**src/rtl/pcie_tlp_defs.sv**
```systemverilog
// Shared TLP encodings, Tx credit indices and completion-header helpers
// for the BAR read completer.
package pcie_tlp_defs;

    localparam logic [1:0] FMT_3DW_ND = 2'b00;
    localparam logic [1:0] FMT_4DW_ND = 2'b01;
    localparam logic [1:0] FMT_3DW_D  = 2'b10;

    localparam logic [4:0] TYPE_MEM = 5'b00000;
    localparam logic [4:0] TYPE_CPL = 5'b01010;

    localparam logic [6:0] MRD32 = {FMT_3DW_ND, TYPE_MEM};
    localparam logic [6:0] MRD64 = {FMT_4DW_ND, TYPE_MEM};
    localparam logic [6:0] CPLD  = {FMT_3DW_D, TYPE_CPL};

    localparam logic [2:0] CPL_STATUS_SC = 3'b000;

    localparam int unsigned TBUF_NP_BIT  = 0;
    localparam int unsigned TBUF_P_BIT   = 1;
    localparam int unsigned TBUF_CPL_BIT = 2;

    typedef enum logic [2:0] {
        StIdle,
        StHdr2,
        StRdw,
        StReq,
        StTx1,
        StTx2
    } cpl_state_e;

    // Byte count of a 1-DW read, derived from the first-DW byte enables.
    function automatic logic [11:0] cpl_byte_count(input logic [3:0] be);
        logic [11:0] bc;
        casez (be)
            4'b1??1:                   bc = 12'd4;
            4'b01?1, 4'b1?10:          bc = 12'd3;
            4'b0011, 4'b0110, 4'b1100: bc = 12'd2;
            default:                   bc = 12'd1;
        endcase
        return bc;
    endfunction

    function automatic logic [6:0] cpl_lower_addr(input logic [4:0] addr_6_2,
                                                  input logic [3:0] be);
        logic [1:0] lo;
        casez (be)
            4'b???1: lo = 2'd0;
            4'b??10: lo = 2'd1;
            4'b?100: lo = 2'd2;
            4'b1000: lo = 2'd3;
            default: lo = 2'd0;
        endcase
        return {addr_6_2, lo};
    endfunction

endpackage

```
**src/rtl/cpl_hdr_gen.sv**
```systemverilog
// Combinational CplD builder: packs the four completion DWs into two
// 64-bit Tx beats from the fields captured off the MRd.
module cpl_hdr_gen
    import pcie_tlp_defs::*;
(
    input  logic [2:0]  tc_i,
    input  logic [1:0]  attr_i,
    input  logic [15:0] req_id_i,
    input  logic [7:0]  tag_i,
    input  logic [3:0]  first_be_i,
    input  logic [4:0]  addr_i,
    input  logic [15:0] completer_id_i,
    input  logic [31:0] data_i,
    output logic [63:0] beat1_o,
    output logic [63:0] beat2_o
);

    logic [31:0] dw0;
    logic [31:0] dw1;
    logic [31:0] dw2;
    logic [31:0] dw3;

    always_comb begin
        dw0 = {1'b0, CPLD, 1'b0, tc_i, 4'b0000, 2'b00, attr_i, 2'b00, 10'd1};
        dw1 = {completer_id_i, CPL_STATUS_SC, 1'b0, cpl_byte_count(first_be_i)};
        dw2 = {req_id_i, tag_i, 1'b0, cpl_lower_addr(addr_i, first_be_i)};
        // Register data is little-endian; TLP payload is big-endian per DW.
        dw3 = {data_i[7:0], data_i[15:8], data_i[23:16], data_i[31:24]};
        beat1_o = {dw0, dw1};
        beat2_o = {dw2, dw3};
    end

endmodule

```
**src/rtl/bar_rd_completer.sv**
```systemverilog
// Answers 1-DW memory reads aimed at one BAR with a single CplD, sharing
// the Tx link with other masters through a req/gnt handshake.
module bar_rd_completer
    import pcie_tlp_defs::*;
#(
    parameter int unsigned BAR_INDEX = 0,
    parameter int unsigned REG_AW    = 8
) (
    input  logic              trn_clk,
    input  logic              trn_reset_n,
    input  logic              trn_lnk_up_n,
    input  logic [63:0]       trn_rd,
    input  logic [7:0]        trn_rrem_n,
    input  logic              trn_rsof_n,
    input  logic              trn_reof_n,
    input  logic              trn_rsrc_rdy_n,
    input  logic              trn_rsrc_dsc_n,
    input  logic [6:0]        trn_rbar_hit_n,
    output logic [63:0]       trn_td,
    output logic [7:0]        trn_trem_n,
    output logic              trn_tsof_n,
    output logic              trn_teof_n,
    output logic              trn_tsrc_rdy_n,
    input  logic              trn_tdst_rdy_n,
    input  logic [3:0]        trn_tbuf_av,
    input  logic [15:0]       cfg_completer_id,
    output logic              tx_req,
    input  logic              tx_gnt,
    output logic              reg_rd_en,
    output logic [REG_AW-1:0] reg_rd_addr,
    input  logic [31:0]       reg_rd_data,
    output logic              busy,
    output logic [15:0]       dropped_cnt
);

    cpl_state_e        state_q;
    logic              fmt64_q;
    logic [2:0]        tc_q;
    logic [1:0]        attr_q;
    logic [15:0]       req_id_q;
    logic [7:0]        tag_q;
    logic [3:0]        first_be_q;
    logic [4:0]        lower_q;
    logic [REG_AW-1:0] addr_q;
    logic [31:0]       data_q;

    logic              rst;
    logic              rx_beat;
    logic              mrd_hit;
    logic              addr_fire;
    logic [31:0]       addr_beat;
    logic [63:0]       hdr_beat1;
    logic [63:0]       hdr_beat2;
    logic              unused_in;

    // Link-down is treated exactly like reset.
    assign rst     = !trn_reset_n || trn_lnk_up_n;
    assign rx_beat = !trn_rsrc_rdy_n;

    assign mrd_hit = rx_beat && !trn_rsof_n &&
                     (trn_rd[62:56] == MRD32 || trn_rd[62:56] == MRD64) &&
                     (trn_rd[41:32] == 10'd1) && !trn_rbar_hit_n[BAR_INDEX];

    assign addr_beat = fmt64_q ? trn_rd[31:0] : trn_rd[63:32];
    assign addr_fire = !rst && (state_q == StHdr2) && rx_beat && trn_rsrc_dsc_n;

    // The register file sees the address in the same cycle as the Rx beat.
    assign reg_rd_en   = addr_fire;
    assign reg_rd_addr = addr_fire ? addr_beat[REG_AW+1:2] : addr_q;

    assign unused_in = ^{trn_rrem_n, trn_reof_n, trn_rd, trn_rbar_hit_n,
                         trn_tbuf_av, addr_beat};

    cpl_hdr_gen u_hdr (
        .tc_i           (tc_q),
        .attr_i         (attr_q),
        .req_id_i       (req_id_q),
        .tag_i          (tag_q),
        .first_be_i     (first_be_q),
        .addr_i         (lower_q),
        .completer_id_i (cfg_completer_id),
        .data_i         (data_q),
        .beat1_o        (hdr_beat1),
        .beat2_o        (hdr_beat2)
    );

    always_ff @(posedge trn_clk) begin
        if (rst) begin
            state_q        <= StIdle;
            fmt64_q        <= 1'b0;
            tc_q           <= 3'd0;
            attr_q         <= 2'd0;
            req_id_q       <= 16'd0;
            tag_q          <= 8'd0;
            first_be_q     <= 4'd0;
            lower_q        <= 5'd0;
            addr_q         <= '0;
            data_q         <= 32'd0;
            trn_td         <= 64'd0;
            trn_trem_n     <= 8'hFF;
            trn_tsof_n     <= 1'b1;
            trn_teof_n     <= 1'b1;
            trn_tsrc_rdy_n <= 1'b1;
            tx_req         <= 1'b0;
            busy           <= 1'b0;
            dropped_cnt    <= 16'd0;
        end else begin
            if (mrd_hit && state_q != StIdle && dropped_cnt != 16'hFFFF) begin
                dropped_cnt <= dropped_cnt + 16'd1;
            end

            unique case (state_q)
                StIdle: begin
                    if (mrd_hit) begin
                        fmt64_q    <= trn_rd[61];
                        tc_q       <= trn_rd[54:52];
                        attr_q     <= trn_rd[45:44];
                        req_id_q   <= trn_rd[31:16];
                        tag_q      <= trn_rd[15:8];
                        first_be_q <= trn_rd[3:0];
                        busy       <= 1'b1;
                        state_q    <= StHdr2;
                    end
                end
                StHdr2: begin
                    if (!trn_rsrc_dsc_n) begin
                        busy    <= 1'b0;
                        state_q <= StIdle;
                    end else if (rx_beat) begin
                        addr_q  <= addr_beat[REG_AW+1:2];
                        lower_q <= addr_beat[6:2];
                        state_q <= StRdw;
                    end
                end
                StRdw: begin
                    data_q  <= reg_rd_data;
                    tx_req  <= 1'b1;
                    state_q <= StReq;
                end
                StReq: begin
                    if (tx_gnt && trn_tbuf_av[TBUF_CPL_BIT]) begin
                        trn_td         <= hdr_beat1;
                        trn_trem_n     <= 8'h00;
                        trn_tsof_n     <= 1'b0;
                        trn_tsrc_rdy_n <= 1'b0;
                        state_q        <= StTx1;
                    end
                end
                StTx1: begin
                    if (!trn_tdst_rdy_n) begin
                        trn_td     <= hdr_beat2;
                        trn_tsof_n <= 1'b1;
                        trn_teof_n <= 1'b0;
                        state_q    <= StTx2;
                    end
                end
                StTx2: begin
                    if (!trn_tdst_rdy_n) begin
                        trn_td         <= 64'd0;
                        trn_trem_n     <= 8'hFF;
                        trn_teof_n     <= 1'b1;
                        trn_tsrc_rdy_n <= 1'b1;
                        tx_req         <= 1'b0;
                        busy           <= 1'b0;
                        state_q        <= StIdle;
                    end
                end
                default: state_q <= StIdle;
            endcase
        end
    end

endmodule

```
**config.mk**
```make
export PLATFORM = ihp-sg13g2
export DESIGN_NAME = bar_rd_completer
export DESIGN_NICKNAME = d
export VERILOG_FILES = /design/src/rtl/pcie_tlp_defs.sv /design/src/rtl/cpl_hdr_gen.sv /design/src/rtl/bar_rd_completer.sv
export SDC_FILE = /design/constraint.sdc
export NUM_CORES = 1
export LEC_CHECK = 0
export ABC_AREA = 1
export BUFFER_PORTS_ARGS = -buffer_cell sg13g2_buf_2
export CAP_MARGIN = 20
export CORE_MARGIN = 20
export CORE_UTILIZATION = 45
export DETAILED_ROUTE_END_ITERATION = 10
export HOLD_SLACK_MARGIN = 0.02
export PLACE_DENSITY_LB_ADDON = 0.25
export SLEW_MARGIN = 40
export SYNTH_ARGS = -nofsm -noshare
export SYNTH_HDL_FRONTEND = slang
export SYNTH_SLANG_ARGS = --single-unit
```
**constraint.sdc**
```tcl
create_clock -name trn_clk -period 3.5 [get_ports trn_clk]
set_input_delay 0.525 -clock trn_clk [delete_from_list [all_inputs] [get_ports trn_clk]]
set_output_delay 0.525 -clock trn_clk [all_outputs]
set_load 0.02 [all_outputs]
```
Word-level counts from Yosys, hierarchy flattened:

Cells that the tools add are included.

* add/sub/neg operators: 1
* eq/ne operators: 23
* muxes and demuxes: 28
* bitwise operators: 1
* reduce and logical (&&, ||, !) cells: 37

Operators by type and width (number)
* 64-bit 2-to-1 mux: 3
* 64-bit case mux with 3 select lines: 1
* 8-bit 2-to-1 mux: 3
* 3-bit 2-to-1 mux: 6
* 3-bit case mux with 6 select lines: 1
* 16-bit by 1-bit adder with 16-bit output, second input constant: 1
* 16-bit != test, second input constant: 1
* 8-bit case mux with 2 select lines: 1
* 3-bit == test, second input constant: 4
* 3-bit AND reduction: 4
* 10-bit by 1-bit == test with 1-bit output, second input constant: 1
* 1-bit logical AND: 10
* 10-bit 2-to-1 mux: 1
* 2-bit != test, second input constant: 5
* 3-bit by 2-bit == test with 1-bit output, second input constant: 3
* 3-bit case mux with 3 select lines: 1
* 3-bit nonzero test: 3
* 4-bit == test, second input constant: 2
* 1-bit case mux with 2 select lines: 4
* 4-bit AND reduction: 2
* 2-bit nonzero test: 4
* 7-bit by 6-bit == test with 1-bit output, second input constant: 1
* 7-bit logical NOT: 1
* 2-bit case mux with 3 select lines: 1
* other kinds (15): 26

* register bits after elaboration: 175
* bits of input ports: 140
* output and inout bits: 102

Logic depth before layout (Yosys ltp):

Gate-level depths: netlist of the first run.

* depth after elaboration: 7
* mapped depth: 12

Cells and area by module:

A second synthesis of the first run with hierarchy kept.

* cells, all modules: 1018
* area, all modules: 15019.0 µm²

Modules (own cells, without submodules)
* bar_rd_completer: instances 1, cells each 874, area each 13952.1 µm²
* cpl_hdr_gen: instances 1, cells each 144, area each 1066.9 µm²

Worst setup path before layout of the first run:

OpenSTA, ideal clock, no wires.

* kind: input to output
* from: input trn_rsrc_dsc_n
* to: output reg_rd_addr[6]
* arrival: 1524 ps
* required time: 2975 ps
* setup slack: 1451 ps
* stages: 7
* path buffers: 1
* cell sequence: nand3_1 > nor2_1 > inv_1 > nor2_1 > buf_2 > nand2_1 > o21ai_1

* cells in the longest elaborated chain, start to end: 2

RTL lines
* start, declared: line bar_rd_completer.sv:17 `input logic trn_rsrc_dsc_n,`
* 1-bit logical AND: line bar_rd_completer.sv:65 `assign addr_fire = !rst && (state_q == StHdr2) && rx_beat && trn_rsrc_dsc_n;`
* named net reg_rd_en: line bar_rd_completer.sv:29 `output logic reg_rd_en,`
* 8-bit 2-to-1 mux: line bar_rd_completer.sv:69 `assign reg_rd_addr = addr_fire ? addr_beat[REG_AW+1:2] : addr_q;`
* end, declared: line bar_rd_completer.sv:30 `output logic [REG_AW-1:0] reg_rd_addr,`

The timed path passes the listed nets, and every way through them passes these cells.

Final worst setup path of the first run:

* from: register state_q[0]
* to: output reg_rd_addr[4]

* cells in the longest elaborated chain, start to end: 5

RTL lines
* start, declared: line bar_rd_completer.sv:36 `cpl_state_e state_q;`
* start signal, assigned: line bar_rd_completer.sv:89 `state_q <= StIdle;`
* start signal, assigned: line bar_rd_completer.sv:122 `state_q <= StHdr2;`
* start signal, assigned: line bar_rd_completer.sv:128 `state_q <= StIdle;`
* 3-bit by 1-bit == test with 1-bit output: line bar_rd_completer.sv:65
* 1-bit logical AND (3 in series): line bar_rd_completer.sv:65
* 8-bit 2-to-1 mux: line bar_rd_completer.sv:69

Every way passes these cells.

==> results of run 1 <==
## routing by layer
metal | global-route usage | vias to the layer above | part of all wire
Metal5 | 0 | - | 0.00039
Metal4 | 0.00150 | 3 | 0.018
Metal3 | 0.141 | 85 | 0.44
Metal2 | 0.214 | 2916 | 0.54
Metal1 | - | 3789 | -
## flip-flops by register name (all words and copies together), names as in the netlist, 2 cells and up
register	flops
trn_td	63
data_q	32
dropped_cnt	16
req_id_q	16
tag_q	8
addr_q	4
first_be_q	4
lower_q	4
state_q	3
tc_q	3
attr_q	2
## kinds of logic after synthesis
group           share of synthesized area
flops                               0.566
buf+inv                            0.0885
xor+xnor                           0.0104
mux                               0.00130
compound gates                      0.202
simple gates                        0.131
other cells                       0.00104
## worst max-delay path by stage
stage | depth (start not counted) | end | slack, ps
floorplan | 7 | reg_rd_addr[6] | 1450
global placement | 10 | reg_rd_addr[4] | 1020
detailed placement | 10 | reg_rd_addr[3] | 1010
CTS | 11 | reg_rd_addr[3] | 730
global route | 11 | reg_rd_addr[3] | 490
finish | 11 | reg_rd_addr[4] | 730
## worst max-delay path, delay by kind of cell, from the launching register on
family	cells	cell delay [ps]
simple gates	5	840
buf+inv	5	770
flops	1	210
compound gates	1	60
## power by group through the flow
stage	Sequential, mW	Clock [mW]	Combinational [mW]
5_1_grt	2.49	2.06	0.127
4_1_cts	2.49	1.97	0.109
3_5_place_dp	2.51	0	0.108
3_3_place_gp	2.51	0	0.107
2_1_floorplan	2.51	0	0.0504
6_report	2.49	1.95	0.112
## synthesized netlist by cell type, drive strengths merged (2+ instances only)
master,number,area [sq um]
and3,2,25.4
a21o,2,25.4
xnor2,10,145
nand2,70,526
nand3,24,218
a22oi,31,336
nand4,10,109
nor2b,11,132
nand2b,7,63.5
o21ai,127,1150
a221oi,3,43.5
nor4,5,54.4
nor3,36,348
a21oi,136,1260
dfrbpq,161,7890
inv,131,715
buf,68,519
nor2,46,337
## area by class of cell
type / instances / area, sq um
Sequential cell: 161 / 7890
Timing Repair Buffer: 296 / 2530
Clock buffer: 49 / 1500
Tie cell: 162 / 1180
Fill cell: 1555 / 11300
Clock inverter: 1 / 5.44
Multi-Input combinational cell: 522 / 4810
Inverter: 131 / 715
==> impl_metrics.yaml, run 1 <==
routing:
  metal4WireLength_um: 548
  via_per_inst: 5.14
  via_count: 6793
  wl_per_cell_um: 23.3
  wl_um: 30800
  dr.first_iter.drc_count: 305
  ant_nets: 0
  firstDrtPassIters: 4
  wl_metal2_um: 16700
  wl_metal3_um: 13600
  post-route-drc-count: 0
worst_setup_path:
  cp.required_ps: 2970
  crit_start: "state_q[0]$_SDFFE_PP0P_"
  crit_path_end_kind: "output pin"
  cp_common_cell: "nor2_1"
  cp_slowest_stage_delay_ps: 280
  r2r-start: "dropped_cnt[0]$_SDFFE_PP0P_"
  reg2reg_to: "dropped_cnt[0]$_SDFFE_PP0P_"
  worst-setup-path-type: "reg -> out"
  path_cells: "inv_1 -> nor2_1 -> nand3_1 -> nor2_1 -> inv_1 -> nor2_1 -> buf_1 -> buf_1 -> nand2_1 -> o21ai_1 -> buf_2"
  reg2reg_slack_ps: 1290
  crit_fanout: 8
  worstPathArrival_ps: 2240
  rr_worst_depth: 10
  crit_path_start_kind: "register"
  cpMaxStageDelayCell: "nor2_1"
place:
  dp.cells: 1272
  placed_area_sq_um: 17100
  portBuffers: 212
  gp_congestion: 0.581
  pre_cts_slack_ps: 1010
  dp_hpwl_um: 24800
min_path:
  holdCritStartpoint: "data_q[18]$_SDFFE_PP0P_"
  hold-path-endpoint: "data_q[18]$_SDFFE_PP0P_"
  hold_depth: 2
  hp-class: "reg -> reg"
synthesis:
  ys_ff_latch: 161
  ys_types: 31
  avgSynthCellArea_sq_um: 15.8
  syn_inst: 884
  ys_seq_area_frac: 0.566
  synth_warnings: 1
  netlist_area_sq_um: 13900
  ys.flop_type: "dfrbpq_1"
sta:
  drv_fanout: 1
  skew_ps: 7.90
  max_slew.worst_pin.slew_ps: 378
  rsz0062_at_grt: "no"
  fin_crit_sh: 0.791
  hold_viol: 0
  holdWs_ps: 284
  slew_headroom: 0.849
  fmax_mhz: 361
  finalSetupTns_ps: 0
  setup_viol_count_final: 0
  layout_setup_ws_ps: 733
  layout_min_cycle_time_ps: 2770
  finalMaxSlewViolations: 0
run_status:
  violations: "fanout limit"
  outcome: "finished, violations left"
global_route:
  track_usage: 0.0872
  antenna_found_initial: 0
  grt_start_max_net_pins: 17
  grt_pass1_vias: 7070
  grt_first_pass_wirelength_um: 47300
  gr-total-overflow: 0
clocking:
  numCtsBuffers: 49
  cts-hold-fix-buffers: 0
  cts_sinks: 161
  htree_levels: 5
  clk_latency_ps: 370
  cts-root-buf: "buf_8"
  ctsResizeCount: 0
  cts_tree: "done"
  cts_setup_buffers: 0
  clk_pin_slew_ps: 30
  cts_buffer_depth: 3
floorplan:
  tap_cells: 0
  io_pins: 242
  start_util: 0.467
  die_w_um: 216
  fp.dieArea_sq_um: 46700
  core_area_sq_um: 29900
  rows: 45
  die_y_um: 216
layout:
  fin_util: 0.623
  drive_above_1_share: 0.216
  layout_common_cells: "212 x buf_2, 161 x dfrbpq_1, 161 x tiehi"
  area_growth_pct: 33.6
  fin_cells: 1322
  final_nets: 1463
  mostFrequentLayoutCell: "buf_2"
  antenna_cells: 0
  final_cell_area_sq_um: 18600
pwr:
  irDropWorstVdd_v: 0.00551
  clock_power_share: 0.429
  pwr-share-seq: 0.547
  p_sw_frac: 0.146
  switching_power_mw: 0.665
  leakagePower_nw: 811
  p_int_mw: 3.89
  p_total_mw: 4.55
  power_density_nw_per_um2: 244
  combPwrFrac: 0.025
flow_run:
  drv_cap: 0
Note: power is estimated with default switching activity, not from simulation.
==> run 2: changes to the inputs <==
==> constraint.sdc (replaced) <==
create_clock -name trn_clk -period 2.4 [get_ports trn_clk]
set_input_delay 0.36 -clock trn_clk [delete_from_list [all_inputs] [get_ports trn_clk]]
set_output_delay 0.36 -clock trn_clk [all_outputs]
set_load 0.02 [all_outputs]
==> impl_metrics.yaml, run 2 (synthesis gave the netlist of run 1 again) <==
run_status:
  violations: "fanout limit"
  outcome: "finished, violations left"
sta:
  holdWs_ps: 158
  hold_viol: 0
  rsz0062_at_grt: "no"
  setup_viol_count_final: 0
  layout_min_cycle_time_ps: 2190
  finalMaxSlewViolations: 0
  fin_crit_sh: 0.914
  finalSetupTns_ps: 0
  layout_setup_ws_ps: 207
  slew_headroom: 0.825
  drv_fanout: 1
  fmax_mhz: 456
  max_slew.worst_pin.slew_ps: 439
  skew_ps: 5.52
routing:
  post-route-drc-count: 0
  wl_per_cell_um: 23.4
  firstDrtPassIters: 4
  dr.first_iter.drc_count: 282
  via_per_inst: 5.25
  via_count: 6970
  ant_nets: 0
  wl_um: 31000
layout:
  top_regs: "trn_td (63), data_q (32)"
  mostFrequentLayoutCell: "buf_2"
  drive_above_1_share: 0.216
  layout_common_cells: "212 x buf_2, 161 x dfrbpq_1, 161 x tiehi"
  largest_register: "trn_td"
  fillerInstances: 1604
  antenna_cells: 0
  largest_reg_flops: 63
  final_nets: 1469
  final_cell_area_sq_um: 18700
  area_growth_pct: 33.9
place:
  dp_hpwl_um: 24900
  portBuffers: 212
  pre_cts_slack_ps: 430
  gp_congestion: 0.585
  placed_area_sq_um: 17200
pwr:
  p_int_mw: 5.67
  pwr-share-seq: 0.546
  power_density_nw_per_um2: 356
  combPwrFrac: 0.025
  clock_power_share: 0.430
  p_sw_frac: 0.147
  switching_power_mw: 0.977
  irDropWorstVdd_v: 0.00724
  leakagePower_nw: 802
floorplan:
  fp.dieArea_sq_um: 46700
  die_y_um: 216
  core_area_sq_um: 29900
  die_w_um: 216
  io_pins: 242
  tap_cells: 0
  start_util: 0.467
  rows: 45
clocking:
  clk_latency_ps: 370
  cts_sinks: 161
  htree_levels: 5
  cts-hold-fix-buffers: 0
  cts_tree: "done"
  cts_setup_buffers: 0
  ctsResizeCount: 0
  cts_buffer_depth: 3
  clk_pin_slew_ps: 20
  numCtsBuffers: 49
  cts-root-buf: "buf_8"
global_route:
  gr-total-overflow: 0
  grt_pass1_vias: 7303
  track_usage: 0.0877
  antenna_found_initial: 0
  grt_start_max_net_pins: 17
  grt_first_pass_wirelength_um: 48100
worst_setup_path:
  crit_family: "buffers and inverters"
  cp_slowest_stage_delay_ps: 230
  crit_path_end_kind: "output pin"
  worst-setup-path-type: "reg -> out"
  cp.required_ps: 2040
  rr_worst_depth: 10
  path_cells: "inv_2 -> nor2_1 -> nand3_1 -> nor2_1 -> inv_1 -> nor2_2 -> buf_1 -> buf_1 -> o21ai_1 -> buf_2"
  cpMaxStageDelayCell: "dfrbpq_1"
  cp.depth: 10
  crit_fanout: 8
  reg2reg_to: "trn_td[44]$_SDFFE_PP0P_"
  r2r-start: "state_q[2]$_SDFFE_PP0P_"
  path_buf_inv: 5
  crit_path_start_kind: "register"
  worstPathArrival_ps: 1830
  reg2reg_slack_ps: 520
min_path:
  hold-path-endpoint: "req_id_q[7]$_SDFFE_PP0P_"
  holdCritStartpoint: "trn_rd[23]"
  hold_depth: 3
  hp-class: "in -> reg"
flow_run:
  drv_cap: 0
## run 2: cell count changes in the layout (fill, tap and decap cells not counted)
cell | before | now
nor2_1 | 45 | 44
nor2_2 | 1 | 2
inv_1 | 131 | 130
buf_1 | 84 | 90
inv_2 | 1 | 2
## run 2: how the worst max path moves through the flow
stage | start | to | slack, ps
5_1_grt | state_q[0]$_SDFFE_PP0P_ | reg_rd_addr[3] | 40
3_5_place_dp | state_q[0]$_SDFFE_PP0P_ | trn_td[44]$_SDFFE_PP0P_ | 430
3_3_place_gp | state_q[0]$_SDFFE_PP0P_ | trn_td[53]$_SDFFE_PP0P_ | 460
6_report | state_q[0]$_SDFFE_PP0P_ | reg_rd_addr[3] | 210
2_1_floorplan | state_q[0]$_SDFFE_PP0P_ | reg_rd_addr[6] | 650
4_1_cts | state_q[0]$_SDFFE_PP0P_ | reg_rd_addr[3] | 90
## run 2: power by group through the flow
stage	clock network [mW]	logic, mW	registers (mW)
after floorplan	0	0.0735	3.66
after global placement	0	0.157	3.66
after detailed placement	0	0.158	3.66
after CTS	2.89	0.159	3.63
after global routing	3.01	0.184	3.62
final	2.85	0.163	3.63
## run 2: metal layers
| layer | part of all wire | up-vias | routed length [um] | track usage |
|---|---|---|---|---|
| Metal1 | - | 3804 | - | - |
| Metal2 | 0.54 | 3055 | 16700 | 0.215 |
| Metal3 | 0.45 | 111 | 13800 | 0.143 |
| Metal4 | 0.018 | 0 | 561 | 0.000468 |
| Metal5 | 0 | - | 0 | 0 |
## run 2: layout make-up
type,instances,area [sq um],share of cell area
Timing Repair Buffer,302,2580,0.138
Clock buffer,49,1500,0.0805
Inverter,131,717,0.0384
Multi-Input combinational cell,522,4810,0.258
Clock inverter,1,5.44,0.000291
Tie cell,162,1180,0.0629
Sequential cell,161,7890,0.422
## run 2: worst reg2reg max path: cells and delay by family (launching register included)
| kind | cells | stage delay, ps |
|---|---|---|
| flip-flops | 1 | 190 |
| buffers and inverters | 5 | 870 |
| AO/OA/AOI/OAI | 2 | 170 |
| AND/OR/NAND/NOR | 3 | 520 |
## run 2: stage by stage
stage / total power, mW / std cells / utilization
after floorplan: 3.73 / 1044 / -
after global placement: 3.81 / 1278 / 0.574
after detailed placement: 3.82 / 1278 / 0.574
after CTS: 6.68 / 1328 / 0.625
after global routing: 6.82 / 1328 / 0.625
final: 6.64 / 1328 / 0.625
==> run 3: changes to the inputs <==
--- a/config.mk
+++ b/config.mk
@@ -12,7 +12,7 @@
 export CORE_UTILIZATION = 45
 export DETAILED_ROUTE_END_ITERATION = 10
 export HOLD_SLACK_MARGIN = 0.02
-export PLACE_DENSITY_LB_ADDON = 0.25
+export PLACE_DENSITY = 0.74
 export SLEW_MARGIN = 40
 export SYNTH_ARGS = -nofsm -noshare
 export SYNTH_HDL_FRONTEND = slang
==> impl_metrics.yaml, run 3 (synthesis gave the netlist of run 1 again) <==
worst_setup_path:
  reg2reg_to: "trn_td[22]$_SDFFE_PP0P_"
  reg2reg_slack_ps: 460
  worstPathArrival_ps: 1770
  rr_worst_depth: 10
  crit_path_end_kind: "output pin"
  r2r-start: "state_q[0]$_SDFFE_PP0P_"
  worst-setup-path-type: "reg -> out"
  cp.required_ps: 2040
  crit_path_start_kind: "register"
  crit_fanout: 8
place:
  placed_area_sq_um: 17200
  gp_congestion: 0.587
  portBuffers: 212
  dp_hpwl_um: 25500
  dp.cells: 1277
run_status:
  outcome: "finished, violations left"
  violations: "fanout limit"
clocking:
  cts_tree: "done"
  clk_pin_slew_ps: 30
  cts-root-buf: "buf_8"
  cts_sinks: 161
  cts_buffer_depth: 3
  numCtsBuffers: 49
  cts-hold-fix-buffers: 0
  clk_latency_ps: 370
  htree_levels: 5
routing:
  wl_metal2_um: 16400
  firstDrtPassIters: 4
  highest_layer: "Metal4"
  wl_metal3_um: 14500
  metal4WireLength_um: 855
  ant_nets: 0
  dr.first_iter.drc_count: 337
  wl_per_cell_um: 23.9
  wl_um: 31800
  via_per_inst: 5.29
  via_count: 7026
  post-route-drc-count: 0
min_path:
  hold_depth: 3
  holdCritStartpoint: "trn_rd[45]"
  hp-class: "in -> reg"
  hold-path-endpoint: "attr_q[1]$_SDFFE_PP0P_"
floorplan:
  rows: 45
  die_w_um: 216
  start_util: 0.467
  tap_cells: 0
  fp.dieArea_sq_um: 46700
  die_y_um: 216
  core_area_sq_um: 29900
  io_pins: 242
global_route:
  grt_start_max_net_pins: 17
  grt_pass1_vias: 7350
  gr-total-overflow: 0
  antenna_found_initial: 0
  track_usage: 0.0895
  grt_first_pass_wirelength_um: 48800
layout:
  largest_reg_flops: 63
  final_cell_area_sq_um: 18700
  antenna_cells: 0
  fillerInstances: 1564
  top_regs: "trn_td (63), data_q (32)"
  largest_register: "trn_td"
  fin_cells: 1328
  fin_util: 0.625
  final_nets: 1469
  drive_above_1_share: 0.218
  area_growth_pct: 34.0
  layout_common_cells: "215 x buf_2, 161 x dfrbpq_1, 161 x tiehi"
  mostFrequentLayoutCell: "buf_2"
sta:
  drv_fanout: 1
  max_slew.worst_pin.slew_ps: 397
  fin_crit_sh: 0.889
  layout_min_cycle_time_ps: 2130
  skew_ps: 7.09
  slew_headroom: 0.842
  fmax_mhz: 468
  rsz0062_at_grt: "no"
  finalMaxSlewViolations: 0
  finalSetupTns_ps: 0
  setup_viol_count_final: 0
  hold_viol: 0
flow_run:
  drv_cap: 0
pwr:
  leakagePower_nw: 810
  power_density_nw_per_um2: 356
  irDropWorstVdd_v: 0.00497
## run 3: through the flow
step	power (mW)	setup slack, ps	hold slack, ps
after floorplan	3.73	645	266
after global placement	3.81	522	276
after detailed placement	3.82	469	280
after CTS	6.67	118	125
after global routing	6.82	49.4	127
final	6.64	265	152
## run 3: worst max-delay path: stages, from the launching register on
cell and delay [ps]:
dfrbpq_1 240, inv_2 110, nor2_1 100, nand3_1 180
nor2_1 110, inv_1 100, nor2_2 90, buf_2 120
buf_1 110, nand2_1 70, o21ai_1 50, buf_2 120
## run 3: routing by layer
layer	vias up	global-route usage
Metal1	3800	-
Metal5	-	0
Metal3	115	0.147
Metal4	0	0.00150
Metal2	3111	0.217
## run 3: worst max-delay path by stage
stage / startpoint / end / cells past startpoint
floorplan: state_q[0]$_SDFFE_PP0P_ / reg_rd_addr[6] / 9
global placement: state_q[0]$_SDFFE_PP0P_ / trn_td[63]$_SDFFE_PP0P_ / 9
detailed placement: state_q[0]$_SDFFE_PP0P_ / trn_td[22]$_SDFFE_PP0P_ / 10
CTS: state_q[0]$_SDFFE_PP0P_ / reg_rd_addr[5] / 11
global route: state_q[0]$_SDFFE_PP0P_ / reg_rd_addr[5] / 11
finish: state_q[0]$_SDFFE_PP0P_ / reg_rd_addr[5] / 11
## run 3: layout make-up
| type | instances | area, sq um | area share |
|---|---|---|---|
| Clock inverter | 1 | 5.44 | 0.000291 |
| Tie cell | 162 | 1180 | 0.0629 |
| Multi-Input combinational cell | 522 | 4810 | 0.258 |
| Timing Repair Buffer | 302 | 2580 | 0.138 |
| Sequential cell | 161 | 7890 | 0.422 |
| Inverter | 131 | 717 | 0.0384 |
| Clock buffer | 49 | 1500 | 0.0805 |
## run 3: where the power goes
| part | switching, mW | total, mW | internal [mW] |
|---|---|---|---|
| logic | 0.102 | 0.166 | 0.0641 |
| clock network | 0.876 | 2.85 | 1.98 |
| registers | 0.000000900 | 3.63 | 3.63 |
## run 3: timing repair
action | CTS | global route
endpoints found under the setup margin | 0 | 6
endpoints found under the hold margin | 0 | 0
resized for setup | 0 | 3
setup buffers | 0 | 1
